===== config.mk =====
export PLATFORM = asap7
export DESIGN_NAME = bcd_display_scan
export DESIGN_NICKNAME = d
export VERILOG_FILES = /design/src/rtl/bcd_display_scan.sv
export SDC_FILE = /design/constraint.sdc
export NUM_CORES = 1
export LEC_CHECK = 0
export BUFFER_PORTS_ARGS = -buffer_cell BUFx2_ASAP7_75t_R
export CORE_ASPECT_RATIO = 1.5
export CORE_MARGIN = 2.5
export CORE_UTILIZATION = 58
export CORNER = TC
export DETAILED_ROUTE_END_ITERATION = 6
export GPL_TIMING_DRIVEN = 1
export PLACE_DENSITY = 0.79
export SYNTH_ARGS = -nofsm -noshare
export SYNTH_HDL_FRONTEND = slang
export SYNTH_SLANG_ARGS = --single-unit

===== constraint.sdc =====
# times in ps, capacitances in fF
create_clock -name clk -period 400 [get_ports clk]
set_clock_uncertainty 10 [all_clocks]
set_input_delay 0 -clock clk [delete_from_list [all_inputs] [get_ports clk]]
set_output_delay 0 -clock clk [all_outputs]
set_load 5 [all_outputs]

===== src/rtl/bcd_display_scan.sv =====
// bcd_display_scan: shadow-registered 4-digit 7-segment scanner for the BCD counter chain,
// with leading-zero blanking, ghost blanking between slots and a dash for non-BCD codes.
module bcd_display_scan #(
    parameter int REFRESH_DIV = 50000,
    parameter int ACTIVE_LOW  = 1,
    parameter int BLANK_LZ    = 1
) (
    input  logic       clk,
    input  logic       rst,
    input  logic       load,
    input  logic [3:0] d0,
    input  logic [3:0] d1,
    input  logic [3:0] d2,
    input  logic [3:0] d3,
    input  logic       ovf,
    output logic [6:0] seg,
    output logic       dp,
    output logic [3:0] an,
    output logic       slot
);
    localparam int PW = $clog2(REFRESH_DIV);
    localparam logic POL = (ACTIVE_LOW != 0);
    localparam logic [PW-1:0] PMAX = PW'(REFRESH_DIV - 1);
    logic [PW-1:0]   p;
    logic [1:0]      idx;
    logic [3:0][3:0] sd;
    logic            sovf;
    logic            wrap;
    logic            blank;
    logic [3:0]      lz;
    logic [3:0]      an_n;
    logic [6:0]      raw;
    always_comb begin
        wrap  = p == PMAX;
        // lz[k]: shadow digits k..3 are all zero, so digit k would be a leading zero
        lz[3] = sd[3] == 4'd0;
        lz[2] = lz[3] && sd[2] == 4'd0;
        lz[1] = lz[2] && sd[1] == 4'd0;
        lz[0] = 1'b0;
        blank = (BLANK_LZ != 0) && lz[idx];
        an_n  = (p != '0 && !blank) ? 4'b0001 << idx : 4'b0000;
        case (sd[idx])
            4'd0:    raw = 7'h3F;
            4'd1:    raw = 7'h06;
            4'd2:    raw = 7'h5B;
            4'd3:    raw = 7'h4F;
            4'd4:    raw = 7'h66;
            4'd5:    raw = 7'h6D;
            4'd6:    raw = 7'h7D;
            4'd7:    raw = 7'h07;
            4'd8:    raw = 7'h7F;
            4'd9:    raw = 7'h6F;
            default: raw = 7'h40;
        endcase
    end
    always_ff @(posedge clk or negedge rst) begin
        if (!rst) begin
            p    <= '0;
            idx  <= '0;
            sd   <= '0;
            sovf <= 1'b0;
            slot <= 1'b0;
            seg  <= {7{POL}};
            dp   <= POL;
            an   <= {4{POL}};
        end else begin
            p    <= wrap ? '0 : p + PW'(1);
            idx  <= idx + {1'b0, wrap};
            if (load) begin
                sd   <= {d3, d2, d1, d0};
                sovf <= ovf;
            end
            slot <= wrap;
            seg  <= raw ^ {7{POL}};
            dp   <= (idx == 2'd0 && sovf) ^ POL;
            an   <= an_n ^ {4{POL}};
        end
    end
endmodule


==> results of run 1 <==
-- worst max path at each step --
| stage | startpoint | to | slack, ps | cells after the start |
|---|---|---|---|---|
| floorplan | p[0] | p[15] | 60 | 5 |
| global placement | p[0] | p[15] | 53 | 5 |
| detailed placement | p[0] | p[15] | 50 | 5 |
| CTS | p[0] | p[15] | 41 | 5 |
| global route | p[0] | p[15] | 38 | 5 |
| finish | p[0] | p[15] | 39 | 5 |
-- worst min-delay path, cell delays in order --
cell     delay (ps)
BUFx2            52
NAND2x1          16
OA21x2           16
-- cell usage after synthesis, drive strengths merged (3+ instances only) --
cell type and count:
DFFASRHQN 48, AO21 24, INV 23, NOR2 19, NAND2 14, AND3 8
BUF 8, OR2 8, OR3 8, XOR2 8, OAI21 7, AND2 6
AND4 6, OA211 5, OA21 4, AOI21 3, OR4 3, OR5 3
XNOR2 3
-- kinds of logic after synthesis --
logic type | share of synthesized area (%)
compound gates | 13.2
xor+xnor | 5.31
buf+inv | 4.82
flops | 54.7
other cells | 0.132
simple gates | 21.8
-- layout make-up --
type	count	area share [%]
flip-flops and latches	48	40.4
multi-input cells	133	29.8
repair buffers	105	17.0
tie cells	48	4.66
well taps	66	4.27
inverters	23	2.27
clock buffers	7	1.59
-- cells in the final DEF, fill, tap and decap left out, types with 14 or more instances in the layout --
master and instances:
DFFASRHQNx1 48, BUFx2 109, NAND2x1 14, AO21x1 24, NOR2x1 19, TIEHIx1 48
INVx1 22
-- where the power goes --
part           leakage, nW  internal (W)  switching [W]   total, W
clock network        0.819     0.0000295      0.0000413  0.0000708
registers             8.04      0.000110     0.00000590   0.000116
logic                 21.8     0.0000276      0.0000299  0.0000575
-- sequential cells by signal, summed over array words and instances, names as in the netlist --
| register | flops |
|---|---|
| sovf | 1 |
| sd | 16 |
| an | 4 |
| p | 16 |
| slot | 1 |
| seg | 7 |
| idx | 2 |
| dp | 1 |
-- stage by stage --
| step | utilization [%] | cells | setup WS, ps | hold slack [ps] | total power, W |
|---|---|---|---|---|---|
| 2_1_floorplan | - | 260 | 60.3 | -36.7 | 0.000151 |
| 3_3_place_gp | 71.8 | 351 | 52.5 | 13.6 | 0.000162 |
| 3_5_place_dp | 71.8 | 351 | 49.5 | 13.9 | 0.000163 |
| 4_1_cts | 82.8 | 430 | 41.3 | 1.46 | 0.000245 |
| 5_1_grt | 82.8 | 430 | 37.6 | 1.40 | 0.000252 |
| 6_report | 82.8 | 430 | 38.6 | 1.62 | 0.000244 |
-- per-layer routing --
metal / vias up / track usage [%] / wire [microns]
M2: 1325 / 9.16 / 202
M7: - / 0 / 0
M6: 0 / 0 / 0
M1: 959 / - / -
M5: 0 / 2.03 / 31
M4: 28 / 1.95 / 60
M3: 136 / 12.1 / 389
-- timing repair --
item	4_1_cts	5_1_grt
hold buffers	72	0
setup buffers	0	0
hold endpoints to repair	53	0
endpoints found under the setup margin	0	0
==> flow_summary.ini, run 1 <==
[floorplanning]
ios = 33
num_rows = 33
dieHeight_microns = 14.3
start_util_pct = 61.1
coreArea_sq_um = 54.4
die-area_sq_um = 160
die_x_microns = 11.2

[sta]
worst_pin_slew_ps = 164
relSlewSlack_pct = 48.9
fmax_mhz = 2770
rsz0062_at_grt = no
hold_viol = 0
maxSlewViolCount = 0
setup_viol = 0
min_period_ps = 361
finalSetupTns_ps = 0
min_period_over_period_pct = 90.3

[worst_setup_path]
ff2ff_setup_slack_ps = 39
slowest_stage = DFFASRHQNx1
crit_arrival_ps = 391
critPathKind = reg2reg
crit_fanout = 6
crit_top_cell = OR5x1
critical-path-top-delay-family = simple AND/OR/NAND/NOR gates
ff2ff_path_depth = 5
worstPathBufferInverterCount = 0
crit_chain = OR4x2 > OR5x1 > OR5x1 > XOR2x2 > AND2x4
end_kind = register
worstPathRequired_ps = 430
r2r-end = p[15]
slowest_delay_ps = 87
start_kind = register
timing.rr.start = p[0]

[clock_network]
cts_num_sinks = 48
clock_latency_ps = 56
cts_max_level = 2
clockBufferDepth = 2
cts-root-buf = BUFx2
numCtsBuffers = 5
cts_tree = built
path_clk_slew_ps = 40
post_cts_resized = 0

[min_path]
hp-start = load
holdPathStages = 3
min_to = sd[15]
hold_class = in2reg

[drt]
drt_iter0_drc = 77
wl_microns = 683
vias = 2448
drt-pass1-iter-count = 4
ant_nets = 0
wl_per_cell_microns = 1.59
vias_per_cell = 5.69
drc_errors = 0

[place]
place_area_sq_um = 39.1
place.port_buffers = 32
hpwl_microns = 449
globalplace.congestion = 0.497

[yosys]
syn_area_sq_um = 33.2
async_reset_ff_share_pct = 100
synth_area_per_cell_sq_um = 0.156
synth_top_area_share_pct = 54.7
ys_warn_count = 1
ys_ff_latch = 48
yosysSeqAreaShare_pct = 54.7
synth_area_leaders = DFFASRHQNx1 55%, AO21x1 6.3%, NOR2x1 5.0%
synth_top_area_cell = DFFASRHQNx1
synth_cells = 213
ys_types = 26
synthFlopType = DFFASRHQNx1

[final_layout]
seqCellArea_sq_um = 18.2
nNetsFinal = 384
design_area_sq_um = 45.0
multi_input_area_sq_um = 13.4
areaGrowthSynthToFinish_pct = 35.4
drive_gt1_share_pct = 40.7
antenna_cells = 0
fillers = 252

[run_status]
status = completed

[global_route]
track_usage_pct = 5.26
grt_pass1_vias = 2374
grt_pass1_wl_mm = 1.09
grt.overflow.total = 0
grt_start_max_net_pins = 37

[job]
maxCapViolCount = 0

[pwr]
p_leak_nw = 30.6
ir_drop_v = 0.00156
p_per_area_nw_per_um2 = 5430
No activity file was read; power rests on OpenSTA's default activity.
==> inputs of run 2 (changes only) <==
- RECOVER_POWER: unset -> 100
==> flow_summary.ini, run 2 (synthesized netlist as in run 1, its figures left out) <==
[clock_network]
post_cts.repair.setup_buffers = 0
numCtsBuffers = 5
cts_max_level = 2
path_clk_slew_ps = 40
clock_latency_ps = 56
cts_tree = built
hold_buffers = 72
post_cts_resized = 0
cts-root-buf = BUFx2
cts_num_sinks = 48
clockBufferDepth = 2

[worst_setup_path]
critPathKind = reg2reg
end_kind = register
worstPathBufferInverterCount = 0
crit_top_cell = OR5x1
crit_arrival_ps = 392
start_kind = register
critical-path-top-delay-family = simple AND/OR/NAND/NOR gates
crit_chain = OR4x1 > OR5x1 > OR5x1 > XOR2x2 > AND2x4
worstPathRequired_ps = 430
slowest_delay_ps = 87
crit_fanout = 6
slowest_stage = DFFASRHQNx1
ff2ff_setup_slack_ps = 37

[floorplanning]
num_rows = 33
die_x_microns = 11.2
coreArea_sq_um = 54.4
start_util_pct = 61.1
dieHeight_microns = 14.3
die-area_sq_um = 160
ios = 33

[final_layout]
antenna_cells = 0
drive_gt1_share_pct = 40.1
fillers = 253
reg_top3 = p x16, sd x16, seg x7
nNetsFinal = 384
areaGrowthSynthToFinish_pct = 35.4
layout_commonest_cell = BUFx2
layout_common_cells = 109 x BUFx2, 48 x DFFASRHQNx1, 48 x TIEHIx1, 24 x AO21x1, 23 x INVx1

[sta]
maxSlewViolCount = 0
relSlewSlack_pct = 48.8
min_period_ps = 363
fmax_mhz = 2760
setup_viol = 0
hold_ws_ps = 1.81
rsz0062_at_grt = no
min_period_over_period_pct = 90.6
finalSetupTns_ps = 0
hold_viol = 0
worst_pin_slew_ps = 164

[drt]
ant_nets = 0
drc_errors = 0
vias = 2446
wl_microns = 682
vias_per_cell = 5.69
drt-pass1-iter-count = 4
drt_iter0_drc = 72
wl_per_cell_microns = 1.59

[global_route]
track_usage_pct = 5.26
grt_start_max_net_pins = 37
grt.overflow.total = 0
grt_pass1_vias = 2374
grt_pass1_wl_mm = 1.09

[place]
place.port_buffers = 32
hpwl_microns = 449
globalplace.congestion = 0.497

[job]
maxCapViolCount = 0

[run_status]
status = completed

[pwr]
switching_share_pct = 31.5
p_per_area_nw_per_um2 = 5430
power.internal_w = 0.000167
fin_total_pwr_w = 0.000244
ir_drop_v = 0.00156
power_frac_clock_pct = 28.9
p_sw_w = 0.0000770
p_leak_nw = 30.5
seq_power_share_pct = 47.5
share_comb_of_total_power_pct = 23.6

[min_path]
hold_class = in2reg
-- run 2: cell count changes in the layout (fill, tap and decap cells not counted) --
| cell | previous run | this run |
|---|---|---|
| OR4x2 | 1 | 0 |
| OR4x1 | 2 | 3 |
| INVx2 | 1 | 0 |
| INVx1 | 22 | 23 |
-- run 2: cell type report --
cell class	count	area (sq um)	share of cell area [%]
well taps	66	1.92	4.28
tie cells	48	2.10	4.67
clock buffers	7	0.714	1.59
inverters	23	1.01	2.24
repair buffers	105	7.67	17.0
flip-flops and latches	48	18.2	40.4
multi-input cells	133	13.4	29.7
-- run 2: metal layers --
layer / wire length (microns) / part of all wire, % / track usage [%] / vias to the layer above
M2: 202 / 30 / 9.16 / 1320
M4: 61 / 8.9 / 1.95 / 28
M6: 0 / 0 / 0 / 0
M3: 387 / 57 / 12.1 / 139
M1: - / - / - / 959
M5: 31 / 4.5 / 2.03 / 0
M7: 0 / 0 / 0 / -
-- run 2: path summary, 6_finish.rpt --
path,start,endpoint,cells past startpoint
worst min-delay path,load,sd[15],3
max in group asynchronous,rst,p[6],5
min in group asynchronous,rst,dp,5
worst max register to register,p[0],p[15],5
worst max-delay path,p[0],p[15],5
worst min register to register,p[0],p[0],0
-- run 2: worst reg2reg max path, stage by stage (launching register included) --
cell,delay (ps)
DFFASRHQNx1,87
OR4x1,65
OR5x1,72
OR5x1,58
XOR2x2,38
AND2x4,18
-- run 2: power by group through the flow --
stage               sequential (W)  combinational, W  clock (W)
floorplan                 0.000119         0.0000319          0
global placement          0.000120         0.0000426          0
detailed placement        0.000120         0.0000430          0
CTS                       0.000116         0.0000565  0.0000721
global route              0.000116         0.0000608  0.0000752
finish                    0.000116         0.0000575  0.0000707
-- run 2: per-stage QoR --
stage                     instances  cell area, sq um  worst slack, ps  utilization, %
after floorplan                 260              35.3             60.3               -
after global placement          351              39.1             52.5            71.8
after detailed placement        351              39.1             49.5            71.8
after CTS                       430              45.0             41.3            82.8
after global routing            430              45.0             35.2            82.8
final                           430              45.0             37.4            82.8
==> inputs of run 3 (changes only) <==
- CORE_MARGIN: 2.5 -> 1
==> flow_summary.ini, run 3 (synthesized netlist as in run 1, its figures left out) <==
[floorplanning]
die_x_microns = 8.18
die-area_sq_um = 92.2
ios = 33
dieHeight_microns = 11.3
coreArea_sq_um = 56.0
num_rows = 34
start_util_pct = 59.3

[worst_setup_path]
worstPathRequired_ps = 434
end_kind = register
critical-path-top-delay-family = simple AND/OR/NAND/NOR gates
start_kind = register
crit_arrival_ps = 391
slowest_stage = DFFASRHQNx1
crit_chain = OR4x1 > OR5x1 > OR5x1 > XOR2x2 > AND2x4
critPathKind = reg2reg
crit_top_cell = OR5x1
slowest_delay_ps = 86
worstPathBufferInverterCount = 0
crit_fanout = 6

[final_layout]
instances_no_fill = 435
layout_commonest_cell = BUFx2
layout_common_cells = 112 x BUFx2, 48 x DFFASRHQNx1, 48 x TIEHIx1, 24 x AO21x1, 23 x INVx1
areaGrowthSynthToFinish_pct = 36.1
fin_util_pct = 80.8
multi_input_area_sq_um = 13.4
seqCellArea_sq_um = 18.2
antenna_cells = 0
reg_top3 = p x16, sd x16, seg x7
design_area_sq_um = 45.3
nNetsFinal = 386
drive_gt1_share_pct = 40.6
fillers = 240

[place]
place.port_buffers = 32
dp_cells = 353
place_area_sq_um = 39.1
hpwl_microns = 363
globalplace.congestion = 0.494

[sta]
maxSlewViolCount = 0
rsz0062_at_grt = no
fmax_mhz = 2800
worst_pin_slew_ps = 159
relSlewSlack_pct = 50.2
finalSetupTns_ps = 0
setup_viol = 0
hold_viol = 0
min_period_ps = 357
min_period_over_period_pct = 89.4

[clock_network]
post_cts_resized = 0
cts_max_level = 2
clock_latency_ps = 58
cts_tree = built
numCtsBuffers = 5
clockBufferDepth = 2
path_clk_slew_ps = 40
cts_num_sinks = 48
cts-root-buf = BUFx2

[drt]
ant_nets = 0
drt_iter0_drc = 61
vias = 2433
drt-pass1-iter-count = 2
wl_per_cell_microns = 1.38
vias_per_cell = 5.59
wl_microns = 601
drc_errors = 0

[pwr]
ir_drop_v = 0.00168
p_leak_nw = 30.7
p_per_area_nw_per_um2 = 5470

[min_path]
hold_class = in2async

[global_route]
grt.overflow.total = 0
grt_pass1_wl_mm = 1.03
grt_start_max_net_pins = 37
grt_pass1_vias = 2290
track_usage_pct = 8.79

[job]
maxCapViolCount = 0

[run_status]
status = completed
-- run 3: worst paths after layout --
path	from	endpoint	slack [ps]	cells after the start
worst min register to register	p[0]	p[0]	53	0
min in group clk	d3[2]	sd[14]	10	6
max in group asynchronous	rst	p[10]	320	5
worst max register to register	p[0]	p[15]	43	5
worst max-delay path	p[0]	p[15]	43	5
worst min-delay path	rst	seg[4]	3	5
-- run 3: timing repair --
action | 4_1_cts | 5_1_grt
hold buffers | 74 | 0
setup buffers | 0 | 0
hold endpoints to repair | 53 | 0
-- run 3: layout make-up --
class / count / share of cell area, %
Clock buffer: 7 / 1.58
Clock inverter: 1 / 0.161
Inverter: 23 / 2.22
Multi-Input combinational cell: 133 / 29.6
Sequential cell: 48 / 40.2
Tap cell: 68 / 4.38
Tie cell: 48 / 4.64
Timing Repair Buffer: 107 / 17.2
-- run 3: per-layer routing --
| metal | routed length (microns) | up-vias | GRT usage [%] |
|---|---|---|---|
| M1 | - | 964 | - |
| M2 | 195 | 1297 | 17.4 |
| M3 | 332 | 152 | 20.0 |
| M4 | 59 | 20 | 3.02 |
| M5 | 13 | 0 | 2.50 |
| M6 | 0 | 0 | 0 |
| M7 | 0 | - | 0 |
-- run 3: report_power, final --
group	internal (W)	total (W)	switching (W)	leakage (nW)
registers	0.000110	0.000116	0.00000588	8.04
clock network	0.0000305	0.0000738	0.0000433	0.895
logic	0.0000279	0.0000578	0.0000298	21.7
total	0.000169	0.000248	0.0000790	30.7
-- run 3: worst register-to-register path, delay by kind of cell, from the launching register on --
kind	cells	stage delay, ps
XOR/XNOR	1	38
flip-flops	1	86
AND/OR/NAND/NOR	4	213
-- run 3: through the flow --
stage	hold WS, ps	setup slack, ps	power [W]
2_1_floorplan	-36.7	60.3	0.000151
3_3_place_gp	13.5	52.6	0.000162
3_5_place_dp	13.8	48.9	0.000162
4_1_cts	2.21	44.5	0.000246
5_1_grt	2.21	34.0	0.000255
6_report	3.19	42.6	0.000248
